$ cat src/rtl/lfsr_shift_source.sv
// ============================================================================
// lfsr_shift_source
// ----------------------------------------------------------------------------
// Stimulus source for the 16-bit logical-right barrel shifter. A 16-bit
// maximal-length Fibonacci LFSR (x^16 + x^14 + x^13 + x^11 + 1) supplies a
// burst of (data word, shift magnitude) pairs. Each pair is offered with a
// valid/ready handshake. A three-state controller (IDLE -> RUN -> DONE)
// sequences each burst.
//
// Optional build macro:
//   SHIFT_MAG_COUNT_EN  When defined, Shift_Mag comes from a 4-bit counter.
//                       The counter clears on reset and on an accepted Start,
//                       and it increments once per handshake, so a burst
//                       sweeps every magnitude in turn. When the macro is
//                       undefined, Shift_Mag = LFSR[3:0] and no counter exists.
//
// Parameters:
//   DEFAULT_SEED  LFSR value after reset. It also replaces a zero seed.
//   CNT_W         Width of Num_Words and of the remaining-words counter.
//
// Ports:
//   Clk        in   1      system clock, rising edge
//   Rst        in   1      synchronous active-high reset
//   Seed_Load  in   1      load Seed into the LFSR (IDLE only)
//   Seed       in   16     seed value; zero is replaced by DEFAULT_SEED
//   Start      in   1      begin a burst (IDLE only)
//   Num_Words  in   CNT_W  words in the burst, sampled with Start
//   Out_Ready  in   1      downstream accepts the current pair
//   Out_Valid  out  1      Data_Out / Shift_Mag hold a valid pair
//   Data_Out   out  16     current LFSR state
//   Shift_Mag  out  4      shift magnitude for the shifter
//   Busy       out  1      high while in RUN
//   Done       out  1      one-cycle pulse at the end of a burst
// ============================================================================
module lfsr_shift_source #(
    parameter logic [15:0] DEFAULT_SEED = 16'hACE1,
    parameter int          CNT_W        = 16
) (
    input  logic             Clk,
    input  logic             Rst,
    input  logic             Seed_Load,
    input  logic [15:0]      Seed,
    input  logic             Start,
    input  logic [CNT_W-1:0] Num_Words,
    input  logic             Out_Ready,
    output logic             Out_Valid,
    output logic [15:0]      Data_Out,
    output logic [3:0]       Shift_Mag,
    output logic             Busy,
    output logic             Done
);

    typedef enum logic [1:0] {
        S_IDLE = 2'd0,
        S_RUN  = 2'd1,
        S_DONE = 2'd2
    } state_t;

    state_t           r_state;
    state_t           w_state_next;
    logic [15:0]      r_lfsr;
    logic [CNT_W-1:0] r_remaining;

    logic             w_in_idle;
    logic             w_in_run;
    logic             w_handshake;
    logic             w_last_word;
    logic             w_start_burst;
    logic             w_feedback;
    logic [15:0]      w_lfsr_step;
    logic [15:0]      w_seed_eff;

    // ------------------------------------------------------------------------
    // Shared decode
    // ------------------------------------------------------------------------
    assign w_in_idle     = (r_state == S_IDLE);
    assign w_in_run      = (r_state == S_RUN);
    assign w_handshake   = w_in_run & Out_Ready;
    assign w_last_word   = (r_remaining == CNT_W'(1));
    assign w_start_burst = w_in_idle & Start;

    // Fibonacci taps 16,14,13,11 map to bits 15,13,12,10. The new bit enters at the LSB.
    assign w_feedback  = r_lfsr[15] ^ r_lfsr[13] ^ r_lfsr[12] ^ r_lfsr[10];
    assign w_lfsr_step = {r_lfsr[14:0], w_feedback};

    // An all-zero seed would lock the LFSR at zero. Substitute the default seed instead.
    assign w_seed_eff = (Seed == 16'h0000) ? DEFAULT_SEED : Seed;

    // ------------------------------------------------------------------------
    // FSM: state register
    // ------------------------------------------------------------------------
    // NOTE: sequential state uses non-blocking assignments. Every register then
    // samples the values from before the edge, so process order cannot matter.
    always_ff @(posedge Clk) begin
        if (Rst) begin
            r_state <= S_IDLE;
        end else begin
            r_state <= w_state_next;
        end
    end

    // ------------------------------------------------------------------------
    // FSM: next-state logic
    // ------------------------------------------------------------------------
    // NOTE: the default assignment at the top prevents a latch on any path
    // that does not assign w_state_next.
    always_comb begin
        w_state_next = r_state;
        unique case (r_state)
            S_IDLE: begin
                if (Start) begin
                    // A zero-length burst goes straight to DONE and emits nothing.
                    w_state_next = (Num_Words != '0) ? S_RUN : S_DONE;
                end
            end
            S_RUN: begin
                if (w_handshake && w_last_word) begin
                    w_state_next = S_DONE;
                end
            end
            S_DONE: begin
                w_state_next = S_IDLE;
            end
            default: begin
                w_state_next = S_IDLE;
            end
        endcase
    end

    // ------------------------------------------------------------------------
    // FSM: outputs (Moore, decoded from state only)
    // ------------------------------------------------------------------------
    always_comb begin
        Out_Valid = 1'b0;
        Busy      = 1'b0;
        Done      = 1'b0;
        unique case (r_state)
            S_RUN: begin
                Out_Valid = 1'b1;
                Busy      = 1'b1;
            end
            S_DONE: begin
                Done = 1'b1;
            end
            default: begin
                Out_Valid = 1'b0;
            end
        endcase
    end

    // ------------------------------------------------------------------------
    // LFSR register
    // ------------------------------------------------------------------------
    // The seed load takes effect on the Start edge too, so a combined
    // Seed_Load+Start burst emits the loaded seed as its first word. The
    // state advances only on an accepted transfer, so a stalled pair holds steady.
    always_ff @(posedge Clk) begin
        if (Rst) begin
            r_lfsr <= DEFAULT_SEED;
        end else if (w_in_idle && Seed_Load) begin
            r_lfsr <= w_seed_eff;
        end else if (w_handshake) begin
            r_lfsr <= w_lfsr_step;
        end
    end

    // ------------------------------------------------------------------------
    // Remaining-words counter
    // ------------------------------------------------------------------------
    // It is loaded only for a non-zero count. The count decrements once per
    // accepted word and never wraps, because RUN leaves at a count of 1.
    always_ff @(posedge Clk) begin
        if (Rst) begin
            r_remaining <= '0;
        end else if (w_start_burst && (Num_Words != '0)) begin
            r_remaining <= Num_Words;
        end else if (w_handshake) begin
            r_remaining <= r_remaining - CNT_W'(1);
        end
    end

    // ------------------------------------------------------------------------
    // Data and shift-magnitude outputs
    // ------------------------------------------------------------------------
    assign Data_Out = r_lfsr;

`ifdef SHIFT_MAG_COUNT_EN
    logic [3:0] r_mag_cnt;

    // The counter wraps 15 -> 0 through natural 4-bit overflow.
    always_ff @(posedge Clk) begin
        if (Rst) begin
            r_mag_cnt <= 4'd0;
        end else if (w_start_burst) begin
            r_mag_cnt <= 4'd0;
        end else if (w_handshake) begin
            r_mag_cnt <= r_mag_cnt + 4'd1;
        end
    end

    assign Shift_Mag = r_mag_cnt;
`else
    assign Shift_Mag = r_lfsr[3:0];
`endif

endmodule

$ cat config.mk
export PLATFORM = asap7
export DESIGN_NAME = lfsr_shift_source
export DESIGN_NICKNAME = d
export VERILOG_FILES = /design/src/rtl/lfsr_shift_source.sv
export SDC_FILE = /design/constraint.sdc
export NUM_CORES = 1
export LEC_CHECK = 0
export BUFFER_PORTS_ARGS = -buffer_cell BUFx2_ASAP7_75t_R
export CORE_ASPECT_RATIO = 0.9
export CORE_UTILIZATION = 30
export CORNER = WC
export CTS_BUF_LIST = BUFx2_ASAP7_75t_R
export CTS_CLUSTER_DIAMETER = 5
export DETAILED_ROUTE_END_ITERATION = 8
export PLACE_DENSITY = 0.5
export SLEW_MARGIN = 10
export SYNTH_ARGS = -nofsm -noshare
export SYNTH_HDL_FRONTEND = slang
export SYNTH_SLANG_ARGS = --single-unit
$ cat constraint.sdc
# times in ps, capacitances in fF
create_clock -name Clk -period 440 [get_ports Clk]
set_input_delay 22 -clock Clk [delete_from_list [all_inputs] [get_ports Clk]]
set_output_delay 22 -clock Clk [all_outputs]
set_load 2 [all_outputs]
=== Yosys cells after proc, flatten, opt, wreduce, memory -nomap -nowiden ===
Cells that the tools add are included.

* Output and inout bits: 23
* Register bits after elaboration: 34

* Multiplexer cells: 11
* Bitwise operators: 5
* Eq/ne operators: 5
* Reduce and logical (&&, ||, !) cells: 9
* Add/subtract/negate cells: 1

{| class="wikitable"
|+ Operator list
! operator !! count
|-
| $mux 16 || 5
|-
| $eq 16x1->1 const B || 1
|-
| $logic_not 16->1 || 1
|-
| $reduce_bool 16->1 || 1
|-
| $sub 16x1->16 const B || 1
|-
| $mux 2 || 3
|-
| $pmux 2 s2 || 1
|-
| $reduce_bool 2->1 || 2
|-
| $logic_and 1x1->1 || 3
|-
| $xor 1x1->1 || 3
|-
| $and 1x1->1 || 2
|-
| $eq 2x1->1 const B || 1
|-
| $eq 2x2->1 const B || 1
|-
| $logic_not 2->1 || 1
|-
| $mux 1 || 2
|-
| $ne 2x1->1 const B || 1
|-
| $ne 2x2->1 const B || 1
|-
| $reduce_and 2->1 || 1
|}

=== Depth between registers and ports, before layout ===
Gate-level depths: netlist of run 1.

* Depth after elaboration: 5
* Depth in mapped cells: 7
* Mapped depth without buffers: 5

=== Worst setup path after synthesis of run 1 ===
Ideal clock, no wire load.

* Path type: reg-to-reg
* Start point: reg r_remaining[8]
* End point: reg r_state[1]
* Cell stages (with the launch flop): 6
* Period minus slack after synthesis: 407.6 ps
* Arrival: 377.6 ps
* Slack: 32.4 ps
* Library setup time: 30.0 ps
* Cell sequence: DFFHQNx1 AND4x2 AND4x2 AND5x1 OR3x1 AND4x2

* Cells in the longest elaborated chain, start to end: 4

{| class="wikitable"
|+ Ends and longest elaborated chain
! what !! line !! RTL
|-
| start: declaration || 62 || <nowiki>logic [CNT_W-1:0] r_remaining;</nowiki>
|-
| start signal: assignment || 176 || <nowiki>r_remaining <= Num_Words;</nowiki>
|-
| start signal: assignment || 178 || <nowiki>r_remaining <= r_remaining - CNT_W'(1);</nowiki>
|-
| $eq 16x1->1 || 79 || <nowiki>assign w_last_word = (r_remaining == CNT_W'(1));</nowiki>
|-
| $logic_and 1x1->1 || 117 || <nowiki>if (w_handshake && w_last_word) begin</nowiki>
|-
| $ne 2x1->1 (no source line) || n/a ||
|-
| $reduce_and 2->1 (no source line) || n/a ||
|-
| end signal: assignment || 98 || <nowiki>r_state <= w_state_next;</nowiki>
|-
| end: declaration || 59 || <nowiki>state_t r_state;</nowiki>
|}

No other way between the ends.
A chain may end at the register's enable or synchronous reset.

=== Worst setup path in the final report of run 1 ===
* Start point: reg r_remaining[10]
* End point: reg r_state[1]

Same word-level chain as after synthesis.

==> flow_results.xml, run 1 <==
<?xml version="1.0" encoding="UTF-8"?>
<metrics>
  <group name="route">
    <metric name="dr_wl_m4" unit="um">52</metric>
    <metric name="drtIter0Drc" unit="">58</metric>
    <metric name="via_count" unit="">2876</metric>
    <metric name="avgViaCountPerCell" unit="">6.80</metric>
    <metric name="drtAntennaViolNets" unit="">0</metric>
    <metric name="routed_wl" unit="um">812</metric>
    <metric name="post_detailed_route_wirelength_per_cell" unit="um">1.92</metric>
    <metric name="dr.pass1.iters" unit="">3</metric>
    <metric name="detailroute.wirelength.m3" unit="um">368</metric>
    <metric name="wl_m2" unit="um">352</metric>
    <metric name="detail_route.drc_violations" unit="">0</metric>
  </group>
  <group name="placement">
    <metric name="placed_cell_area" unit="um2">38.4</metric>
    <metric name="dp_cells" unit="">391</metric>
    <metric name="port-buffer-count" unit="">59</metric>
    <metric name="gpl.final_weighted_congestion" unit="">0.539</metric>
    <metric name="sum_of_net_half_perimeters_after_detailed_placement" unit="um">596</metric>
  </group>
  <group name="logic_synthesis">
    <metric name="synthFlopType" unit="">DFFHQNx1</metric>
    <metric name="ys_top_cells_by_area" unit="">DFFHQNx1 (30%), OA211x2 (6.8%), OR3x1 (6.2%)</metric>
    <metric name="yosys_warnings" unit="">1</metric>
    <metric name="yosys.cell_types.count" unit="">26</metric>
    <metric name="postSynth.asyncResetShare" unit="%">0</metric>
    <metric name="synthesis.instances" unit="">269</metric>
    <metric name="synth.yosys.seq_area_share" unit="%">30.4</metric>
    <metric name="synth_area" unit="um2">32.6</metric>
    <metric name="yosysTopAreaCellShare" unit="%">30.4</metric>
    <metric name="synth_nets" unit="">306</metric>
    <metric name="ys_ff_latch" unit="">34</metric>
    <metric name="syn_avg_cell_area" unit="um2">0.121</metric>
    <metric name="synth_top_area_cell" unit="">DFFHQNx1</metric>
  </group>
  <group name="run_status">
    <metric name="status" unit="">finished, final reports clean</metric>
  </group>
  <group name="worst_setup_path">
    <metric name="reg2reg_to" unit="">r_state[1]</metric>
    <metric name="critical_path_peak_fanout" unit="">5</metric>
    <metric name="crit-reg2reg-launch" unit="">r_remaining[10]</metric>
    <metric name="setup.worst_path.class" unit="">flip-flop to flip-flop</metric>
    <metric name="startpoint_type" unit="">flip-flop</metric>
    <metric name="worst_r2r_path_depth" unit="">5</metric>
    <metric name="worst-endpoint-arrival" unit="ps">462</metric>
    <metric name="data_required_critical_path" unit="ps">498</metric>
    <metric name="worst_setup_path_end_kind" unit="">flip-flop</metric>
    <metric name="regToRegSetupSlack" unit="ps">35</metric>
    <metric name="startpoint" unit="">r_remaining[10]</metric>
  </group>
  <group name="clocking">
    <metric name="postCtsSetupBuffers" unit="">0</metric>
    <metric name="clk_pin_slew_worst_paths" unit="ps">52</metric>
    <metric name="cts.hold.buffers_added" unit="">16</metric>
    <metric name="clock_tree_from_tritoncts" unit="">built</metric>
    <metric name="max-clock-path-buffers" unit="">2</metric>
    <metric name="cts_inserted_buffers" unit="">5</metric>
    <metric name="clock_insertion_delay_at_the_later_pin_of_the_skew_report" unit="ps">80</metric>
    <metric name="clock_sinks" unit="">34</metric>
    <metric name="clock_tree.root_cell" unit="">BUFx2</metric>
    <metric name="ctsResizeCount" unit="">0</metric>
    <metric name="htree_num_levels" unit="">2</metric>
  </group>
  <group name="die">
    <metric name="initial_utilization" unit="%">30.7</metric>
    <metric name="placementRows" unit="">36</metric>
    <metric name="pin_count" unit="">60</metric>
    <metric name="design.die.area" unit="um2">154</metric>
    <metric name="placeableCoreArea" unit="um2">106</metric>
    <metric name="die_width" unit="um">13.0</metric>
    <metric name="die_y" unit="um">11.9</metric>
  </group>
  <group name="sta">
    <metric name="fin_worst_hold_slack" unit="ps">2.81</metric>
    <metric name="timing.final.crit_share" unit="%">91.9</metric>
    <metric name="report.final.slew_viol_count" unit="">0</metric>
    <metric name="finalHoldViolations" unit="">0</metric>
    <metric name="grt_setup_unrepaired" unit="">false</metric>
    <metric name="clock.fmax" unit="MHz">2470</metric>
    <metric name="setup-tns-final" unit="ps">0</metric>
    <metric name="worst_slew_margin_rel" unit="%">32.0</metric>
    <metric name="timing_worst_slew_pin_value" unit="ps">217</metric>
    <metric name="period_minus_slack" unit="ps">405</metric>
    <metric name="report.final.setup_viol" unit="">0</metric>
    <metric name="worst_clock_skew" unit="ps">7.31</metric>
  </group>
  <group name="final_layout">
    <metric name="fillCellCount" unit="">579</metric>
    <metric name="fin_area" unit="um2">40.7</metric>
    <metric name="area_growth_syn_to_layout" unit="%">24.8</metric>
    <metric name="instances_no_fill" unit="">423</metric>
    <metric name="final_net_count" unit="">387</metric>
    <metric name="drive_gt1_share" unit="%">49.6</metric>
    <metric name="final_cell_mix" unit="">BUFx2 (98), DFFHQNx1 (34), INVx1 (25)</metric>
    <metric name="diodes" unit="">0</metric>
    <metric name="commonest_non_fill_non_tap_cell_in_the_layout" unit="">BUFx2</metric>
  </group>
  <group name="pwr">
    <metric name="powerDensity" unit="nW/um2">5230</metric>
    <metric name="finalPower" unit="uW">213</metric>
    <metric name="power.ir.vdd_worst" unit="uV">2150</metric>
    <metric name="p_leak" unit="uW">0.464</metric>
  </group>
  <group name="hold_path">
    <metric name="hold_path_startpoint" unit="">Num_Words[9]</metric>
    <metric name="whs_path_depth" unit="">3</metric>
    <metric name="min-delay-path-class" unit="">input pin to flip-flop</metric>
    <metric name="hold_end" unit="">r_remaining[9]</metric>
  </group>
  <group name="global_route">
    <metric name="number_of_global_route_vias_before_repair" unit="">2690</metric>
    <metric name="grt_start_max_net_pins" unit="">30</metric>
    <metric name="grt_first_pass_wirelength" unit="mm">1.26</metric>
    <metric name="gr-usage-all-layers" unit="%">6.40</metric>
    <metric name="grt_overflow_total" unit="">0</metric>
  </group>
  <group name="job">
    <metric name="maxCapViolCount" unit="">0</metric>
  </group>
</metrics>
[report_power, final]
part | internal [uW] | total [uW] | leakage [uW] | switching, uW
Clock | 11.8 | 38.2 | 0.00707 | 26.4
Combinational | 43.5 | 84.1 | 0.360 | 40.2
Sequential | 82.9 | 90.6 | 0.0976 | 7.54
[synthesized netlist by cell type, types with 4 or more instances]
library cell,n
AND2x2,18
AND3x1,12
AND4x1,9
AND5x1,4
AOI211x1,7
AOI21x1,13
BUFx2,17
BUFx3,4
DFFHQNx1,34
INVx1,25
NAND2x1,22
NOR2x1,6
OA211x2,19
OA21x2,18
OR2x2,4
OR3x1,23
OR4x1,10
XNOR2x2,6
[registers in the layout (all words and copies together) (netlist names)]
register	count
Data_Out	16
r_remaining	16
r_state	2
[cells by family after synthesis]
kind of cell | after synthesis | share of synthesized area, %
AO/OA/AOI/OAI | 63 | 23.4
XOR/XNOR | 6 | 2.95
buffers and inverters | 46 | 8.24
flip-flops | 34 | 30.4
AND/OR/NAND/NOR | 120 | 35.0
[how the worst max path moves through the flow]
stage / end / slack (ps)
6_report: r_state[1] / 35
5_1_grt: Data_Out[13] / 14
4_1_cts: Data_Out[13] / 34
3_5_place_dp: Data_Out[6] / 41
3_3_place_gp: Data_Out[0] / 45
2_1_floorplan: r_state[1] / 32
[stage by stage]
step	setup WS (ps)	utilization, %
detailed placement	40.7	36.2
global route	14.5	38.4
floorplan	32.4	-
finish	35.4	38.4
CTS	34.2	37.8
global placement	45.4	36.2
[worst max-delay path, cell delays in order (launching register included)]
cell and delay [ps]:
DFFHQNx1 95, AND4x2 68, AND4x2 70, AND5x1 65
OR3x1 33, AND4x2 53
[per-layer routing]
| layer | up-vias | global-route usage [%] | share of wire (%) |
|---|---|---|---|
| M7 | - | 0 | 0 |
| M6 | 0 | 0 | 0 |
| M5 | 0 | 2.54 | 4.7 |
| M4 | 43 | 1.72 | 6.4 |
| M3 | 139 | 11.9 | 45 |
| M2 | 1569 | 15.1 | 43 |
| M1 | 1125 | - | - |
[area by class of cell]
| class | count | area, um2 | area share, % |
|---|---|---|---|
| repair buffers | 95 | 7.03 | 17.3 |
| flip-flops and latches | 34 | 9.91 | 24.4 |
| clock buffers | 6 | 0.437 | 1.08 |
| clock inverters | 2 | 0.117 | 0.287 |
| well taps | 72 | 2.10 | 5.16 |
| multi-input cells | 189 | 20.0 | 49.1 |
| inverters | 25 | 1.09 | 2.69 |
(Power assumes the default switching activity.)
==> run 2, diff against run 1 <==
--- a/config.mk
+++ b/config.mk
@@ -6,6 +6,7 @@
 export NUM_CORES = 1
 export LEC_CHECK = 0
 export BUFFER_PORTS_ARGS = -buffer_cell BUFx2_ASAP7_75t_R
+export CAP_MARGIN = 10
 export CORE_ASPECT_RATIO = 0.9
 export CORE_UTILIZATION = 30
 export CORNER = WC
==> constraint.sdc (replaced) <==
# times in ps, capacitances in fF
create_clock -name Clk -period 410 [get_ports Clk]
set_input_delay 20.5 -clock Clk [delete_from_list [all_inputs] [get_ports Clk]]
set_output_delay 20.5 -clock Clk [all_outputs]
set_load 2 [all_outputs]
==> flow_results.xml, run 2 (same netlist as run 1, synthesis figures left out) <==
<?xml version="1.0" encoding="UTF-8"?>
<metrics>
  <group name="die">
    <metric name="die_width" unit="um">13.0</metric>
    <metric name="design.die.area" unit="um2">154</metric>
    <metric name="pin_count" unit="">60</metric>
    <metric name="placementRows" unit="">36</metric>
    <metric name="placeableCoreArea" unit="um2">106</metric>
    <metric name="die_y" unit="um">11.9</metric>
    <metric name="initial_utilization" unit="%">30.7</metric>
  </group>
  <group name="global_route">
    <metric name="gr-usage-all-layers" unit="%">6.32</metric>
    <metric name="grt_first_pass_wirelength" unit="mm">1.24</metric>
    <metric name="grt_overflow_total" unit="">0</metric>
    <metric name="number_of_global_route_vias_before_repair" unit="">2594</metric>
    <metric name="grt_start_max_net_pins" unit="">30</metric>
  </group>
  <group name="placement">
    <metric name="sum_of_net_half_perimeters_after_detailed_placement" unit="um">611</metric>
    <metric name="port-buffer-count" unit="">59</metric>
    <metric name="dp_cells" unit="">397</metric>
    <metric name="placed_cell_area" unit="um2">38.9</metric>
    <metric name="gpl.final_weighted_congestion" unit="">0.554</metric>
  </group>
  <group name="clocking">
    <metric name="htree_num_levels" unit="">2</metric>
    <metric name="clock_sinks" unit="">34</metric>
    <metric name="clock_tree_from_tritoncts" unit="">built</metric>
    <metric name="max-clock-path-buffers" unit="">2</metric>
    <metric name="clk_pin_slew_worst_paths" unit="ps">50</metric>
    <metric name="clock_tree.root_cell" unit="">BUFx2</metric>
    <metric name="ctsResizeCount" unit="">0</metric>
    <metric name="clock_insertion_delay_at_the_later_pin_of_the_skew_report" unit="ps">77</metric>
    <metric name="cts_inserted_buffers" unit="">5</metric>
    <metric name="postCtsSetupBuffers" unit="">0</metric>
  </group>
  <group name="worst_setup_path">
    <metric name="slowest_delay" unit="ps">114</metric>
    <metric name="critical_path_peak_fanout" unit="">16</metric>
    <metric name="startpoint_type" unit="">flip-flop</metric>
    <metric name="timing.critical_path.cells" unit="">INVx1 &gt; AND3x1 &gt; BUFx3 &gt; NAND2x1 &gt; OA211x2 &gt; OR3x1</metric>
    <metric name="slowest_stage" unit="">DFFHQNx1</metric>
    <metric name="data_required_critical_path" unit="ps">484</metric>
    <metric name="setup.worst_path.class" unit="">flip-flop to flip-flop</metric>
    <metric name="regToRegSetupSlack" unit="ps">17</metric>
    <metric name="crit-reg2reg-launch" unit="">r_state[0]</metric>
    <metric name="path_delay_family" unit="">simple AND/OR/NAND/NOR gates</metric>
    <metric name="path_buf_inv" unit="">2</metric>
    <metric name="worst-endpoint-arrival" unit="ps">467</metric>
    <metric name="reg2reg_to" unit="">Data_Out[0]</metric>
    <metric name="worst_setup_path_end_kind" unit="">flip-flop</metric>
    <metric name="worst_r2r_path_depth" unit="">6</metric>
  </group>
  <group name="final_layout">
    <metric name="diodes" unit="">0</metric>
    <metric name="fin_area" unit="um2">40.9</metric>
    <metric name="layout.area.seq" unit="um2">9.91</metric>
    <metric name="commonest_non_fill_non_tap_cell_in_the_layout" unit="">BUFx2</metric>
    <metric name="final_net_count" unit="">391</metric>
    <metric name="fillCellCount" unit="">561</metric>
    <metric name="area_growth_syn_to_layout" unit="%">25.6</metric>
    <metric name="instances_no_fill" unit="">425</metric>
    <metric name="drive_gt1_share" unit="%">49.9</metric>
    <metric name="final_cell_mix" unit="">BUFx2 (98), DFFHQNx1 (34), INVx1 (25)</metric>
    <metric name="multi_input_comb_area" unit="um2">20.0</metric>
  </group>
  <group name="route">
    <metric name="dr.pass1.iters" unit="">4</metric>
    <metric name="detailroute.wirelength.m3" unit="um">363</metric>
    <metric name="post_detailed_route_wirelength_per_cell" unit="um">1.91</metric>
    <metric name="routed_wl" unit="um">812</metric>
    <metric name="avgViaCountPerCell" unit="">6.57</metric>
    <metric name="detail_route.drc_violations" unit="">0</metric>
    <metric name="via_count" unit="">2794</metric>
    <metric name="wl_m2" unit="um">346</metric>
    <metric name="drtIter0Drc" unit="">69</metric>
    <metric name="drtAntennaViolNets" unit="">0</metric>
    <metric name="dr_wl_m4" unit="um">59</metric>
  </group>
  <group name="sta">
    <metric name="timing.final.crit_share" unit="%">95.8</metric>
    <metric name="finalHoldViolations" unit="">0</metric>
    <metric name="worst_clock_skew" unit="ps">7.21</metric>
    <metric name="worst_slew_margin_rel" unit="%">46.3</metric>
    <metric name="report.final.setup_viol" unit="">0</metric>
    <metric name="setup-tns-final" unit="ps">0</metric>
    <metric name="period_minus_slack" unit="ps">393</metric>
    <metric name="clock.fmax" unit="MHz">2550</metric>
    <metric name="grt_setup_unrepaired" unit="">false</metric>
    <metric name="report.final.slew_viol_count" unit="">0</metric>
    <metric name="timing_worst_slew_pin_value" unit="ps">172</metric>
  </group>
  <group name="run_status">
    <metric name="status" unit="">finished, final reports clean</metric>
  </group>
  <group name="pwr">
    <metric name="p_leak" unit="uW">0.472</metric>
    <metric name="powerDensity" unit="nW/um2">5500</metric>
    <metric name="power.ir.vdd_worst" unit="uV">1670</metric>
  </group>
  <group name="hold_path">
    <metric name="hold_end" unit="">r_remaining[12]</metric>
    <metric name="hold_path_startpoint" unit="">Num_Words[12]</metric>
    <metric name="min-delay-path-class" unit="">input pin to flip-flop</metric>
    <metric name="whs_path_depth" unit="">4</metric>
  </group>
  <group name="job">
    <metric name="maxCapViolCount" unit="">0</metric>
  </group>
</metrics>
## run 2: cell types whose count changed in the layout (fill, tap and decap cells not counted)
cell / change
INVx2: -1
BUFx5: -2
BUFx3: +3
BUFx6f: +2
## run 2: worst reg2reg max path: stages, from the launching register on
cell	delay (ps)
DFFHQNx1	114
INVx1	36
AND3x1	57
BUFx3	61
NAND2x1	24
OA211x2	53
OR3x1	45
## run 2: layout make-up
class | instances | area share, %
clock buffer | 5 | 0.891
clock inverter | 1 | 0.143
inverter | 25 | 2.67
multi-input combinational | 189 | 48.8
sequential | 34 | 24.2
tap | 72 | 5.13
timing repair buffer | 99 | 18.1
## run 2: per-layer routing
metal	part of all wire, %	GRT usage (%)	up-vias
M4	7.3	1.88	45
M6	0	0	0
M2	43	14.8	1482
M1	-	-	1131
M3	45	11.7	136
M7	0	0	-
M5	5.2	2.48	0
## run 2: power breakdown
part           switching (uW)  internal [uW]  leakage, uW  total (uW)
logic                    44.2           48.2        0.369        92.8
clock network            25.4           10.3      0.00542        35.7
registers                7.36           89.0       0.0976        96.5
total                    77.0            148        0.472         225
## run 2: how the worst max path moves through the flow
stage	from	to	cells after the start
after detailed placement	r_state[1]	r_remaining[15]	6
after floorplan	r_remaining[8]	r_state[1]	5
after global routing	r_state[1]	r_remaining[15]	6
after CTS	r_state[0]	Data_Out[0]	6
after global placement	r_state[0]	r_remaining[8]	6
final	r_state[0]	Data_Out[0]	6
## run 2: per-stage QoR
stage / setup slack, ps / hold slack [ps] / power, uW / util, %
after global routing: 1.88 / -0.232 / 234 / 38.6
after floorplan: 2.38 / 30.8 / 169 / -
after detailed placement: 25.6 / 62.2 / 190 / 36.7
after global placement: 29.1 / 62.3 / 190 / 36.7
final: 17.4 / 3.84 / 225 / 38.6
after CTS: 18.1 / 1.12 / 226 / 38.1
## run 2: what timing repair did
| action | 4_1_cts | 5_1_grt |
|---|---|---|
| hold buffers | 14 | 8 |
| hold endpoints to repair | 9 | 8 |
| setup endpoints to repair | 0 | 0 |
==> run 3, diff against run 2 <==
--- a/config.mk
+++ b/config.mk
@@ -13,8 +13,9 @@
 export CTS_BUF_LIST = BUFx2_ASAP7_75t_R
 export CTS_CLUSTER_DIAMETER = 5
 export DETAILED_ROUTE_END_ITERATION = 8
+export HOLD_SLACK_MARGIN = 6.0
 export PLACE_DENSITY = 0.5
-export SLEW_MARGIN = 10
+export SLEW_MARGIN = 30
 export SYNTH_ARGS = -nofsm -noshare
 export SYNTH_HDL_FRONTEND = slang
 export SYNTH_SLANG_ARGS = --single-unit
==> flow_results.xml, run 3 (same netlist as run 1, synthesis figures left out) <==
<?xml version="1.0" encoding="UTF-8"?>
<metrics>
  <group name="sta">
    <metric name="grt_setup_unrepaired" unit="">false</metric>
    <metric name="worst_slack" unit="ps">17.1</metric>
    <metric name="clock.fmax" unit="MHz">2550</metric>
    <metric name="fin_worst_hold_slack" unit="ps">12.3</metric>
    <metric name="worst_slew_margin_rel" unit="%">46.1</metric>
    <metric name="report.final.setup_viol" unit="">0</metric>
    <metric name="period_minus_slack" unit="ps">393</metric>
    <metric name="finalHoldViolations" unit="">0</metric>
    <metric name="timing_worst_slew_pin_value" unit="ps">172</metric>
    <metric name="timing.final.crit_share" unit="%">95.8</metric>
    <metric name="setup-tns-final" unit="ps">0</metric>
    <metric name="report.final.slew_viol_count" unit="">0</metric>
    <metric name="worst_clock_skew" unit="ps">7.12</metric>
  </group>
  <group name="final_layout">
    <metric name="drive_gt1_share" unit="%">50.8</metric>
    <metric name="finished_core_util" unit="%">39.1</metric>
    <metric name="final_net_count" unit="">398</metric>
    <metric name="area_growth_syn_to_layout" unit="%">27.2</metric>
    <metric name="commonest_non_fill_non_tap_cell_in_the_layout" unit="">BUFx2</metric>
    <metric name="diodes" unit="">0</metric>
    <metric name="final_cell_mix" unit="">BUFx2 (105), DFFHQNx1 (34), INVx1 (25)</metric>
  </group>
  <group name="route">
    <metric name="detailroute.wirelength.m3" unit="um">363</metric>
    <metric name="post_detailed_route_wirelength_per_cell" unit="um">1.88</metric>
    <metric name="avgViaCountPerCell" unit="">6.52</metric>
    <metric name="drtIter0Drc" unit="">59</metric>
    <metric name="dr.pass1.iters" unit="">4</metric>
    <metric name="routed_wl" unit="um">812</metric>
    <metric name="wl_m2" unit="um">343</metric>
    <metric name="drtAntennaViolNets" unit="">0</metric>
    <metric name="detail_route.drc_violations" unit="">0</metric>
    <metric name="dr_wl_m4" unit="um">62</metric>
    <metric name="via_count" unit="">2815</metric>
  </group>
  <group name="global_route">
    <metric name="gr-usage-all-layers" unit="%">6.41</metric>
    <metric name="grt_overflow_total" unit="">0</metric>
    <metric name="grt_first_pass_wirelength" unit="mm">1.26</metric>
    <metric name="grt_start_max_net_pins" unit="">30</metric>
    <metric name="number_of_global_route_vias_before_repair" unit="">2671</metric>
  </group>
  <group name="die">
    <metric name="initial_utilization" unit="%">30.7</metric>
    <metric name="die_width" unit="um">13.0</metric>
    <metric name="placeableCoreArea" unit="um2">106</metric>
    <metric name="die_y" unit="um">11.9</metric>
    <metric name="placementRows" unit="">36</metric>
    <metric name="design.die.area" unit="um2">154</metric>
    <metric name="pin_count" unit="">60</metric>
  </group>
  <group name="run_status">
    <metric name="status" unit="">finished, final reports clean</metric>
  </group>
  <group name="placement">
    <metric name="sum_of_net_half_perimeters_after_detailed_placement" unit="um">611</metric>
    <metric name="detailedPlace.worstSlack" unit="ps">25.6</metric>
    <metric name="port-buffer-count" unit="">59</metric>
    <metric name="gpl.final_weighted_congestion" unit="">0.554</metric>
  </group>
  <group name="clocking">
    <metric name="clk_pin_slew_worst_paths" unit="ps">51</metric>
    <metric name="clock_tree_from_tritoncts" unit="">built</metric>
    <metric name="clock_tree.root_cell" unit="">BUFx2</metric>
    <metric name="postCtsSetupBuffers" unit="">0</metric>
    <metric name="cts.hold.buffers_added" unit="">29</metric>
    <metric name="cts_inserted_buffers" unit="">5</metric>
    <metric name="clock_insertion_delay_at_the_later_pin_of_the_skew_report" unit="ps">77</metric>
    <metric name="max-clock-path-buffers" unit="">2</metric>
    <metric name="ctsResizeCount" unit="">0</metric>
    <metric name="clock_sinks" unit="">34</metric>
    <metric name="htree_num_levels" unit="">2</metric>
  </group>
  <group name="pwr">
    <metric name="powerDensity" unit="nW/um2">5450</metric>
    <metric name="p_leak" unit="uW">0.479</metric>
    <metric name="power.ir.vdd_worst" unit="uV">1680</metric>
  </group>
  <group name="worst_setup_path">
    <metric name="data_required_critical_path" unit="ps">484</metric>
    <metric name="path_delay_family" unit="">simple AND/OR/NAND/NOR gates</metric>
    <metric name="critical_path_peak_fanout" unit="">16</metric>
    <metric name="regToRegSetupSlack" unit="ps">17</metric>
    <metric name="timing.critical_path.cells" unit="">INVx1 &gt; AND3x1 &gt; BUFx3 &gt; NAND2x1 &gt; OA211x2 &gt; OR3x1</metric>
    <metric name="worst-endpoint-arrival" unit="ps">467</metric>
    <metric name="startpoint_type" unit="">flip-flop</metric>
    <metric name="slowest_stage" unit="">DFFHQNx1</metric>
    <metric name="setup.worst_path.class" unit="">flip-flop to flip-flop</metric>
    <metric name="worst_setup_path_end_kind" unit="">flip-flop</metric>
    <metric name="path_buf_inv" unit="">2</metric>
    <metric name="slowest_delay" unit="ps">114</metric>
  </group>
  <group name="hold_path">
    <metric name="min-delay-path-class" unit="">input pin to flip-flop</metric>
  </group>
  <group name="job">
    <metric name="maxCapViolCount" unit="">0</metric>
  </group>
</metrics>
## run 3: per-stage QoR
step                      instance area, um2  std cells  total power [uW]
final                                   41.4        432               226
after floorplan                         32.6        269               169
after CTS                               41.4        432               228
after global placement                  38.9        397               190
after detailed placement                38.9        397               190
after global routing                    41.4        432               235
## run 3: worst paths after layout
| kind | start | end | cells past startpoint |
|---|---|---|---|
| max | r_state[0] | Data_Out[0] | 6 |
| min | Num_Words[14] | r_remaining[14] | 3 |
| max reg2reg | r_state[0] | Data_Out[0] | 6 |
| min reg2reg | r_remaining[11] | r_remaining[11] | 2 |
## run 3: worst min-delay path: cells and delay by family
family                 cells  cell delay, ps
and+or+nand+nor            2              71
buffers and inverters      1              24
## run 3: metal layers
| metal | vias up | track usage, % | share of wire, % |
|---|---|---|---|
| M5 | 0 | 2.54 | 5.2 |
| M4 | 45 | 1.88 | 7.6 |
| M1 | 1145 | - | - |
| M7 | - | 0 | 0 |
| M6 | 0 | 0 | 0 |
| M3 | 139 | 11.9 | 45 |
| M2 | 1486 | 15.0 | 42 |
## run 3: cell type report
cell class / count / area [um2]
fillers: 557 / 64.6
multi-input cells: 189 / 20.0
flip-flops and latches: 34 / 9.91
repair buffers: 106 / 7.93
well taps: 72 / 2.10
inverters: 25 / 1.09
clock buffers: 5 / 0.365
clock inverters: 1 / 0.0583
## run 3: power breakdown
part | switching, uW | internal (uW) | leakage (uW) | total (uW)
Clock | 25.6 | 10.3 | 0.00542 | 35.9
Combinational | 44.4 | 48.9 | 0.376 | 93.6
Sequential | 7.35 | 89.0 | 0.0976 | 96.5
Total | 77.3 | 148 | 0.479 | 226
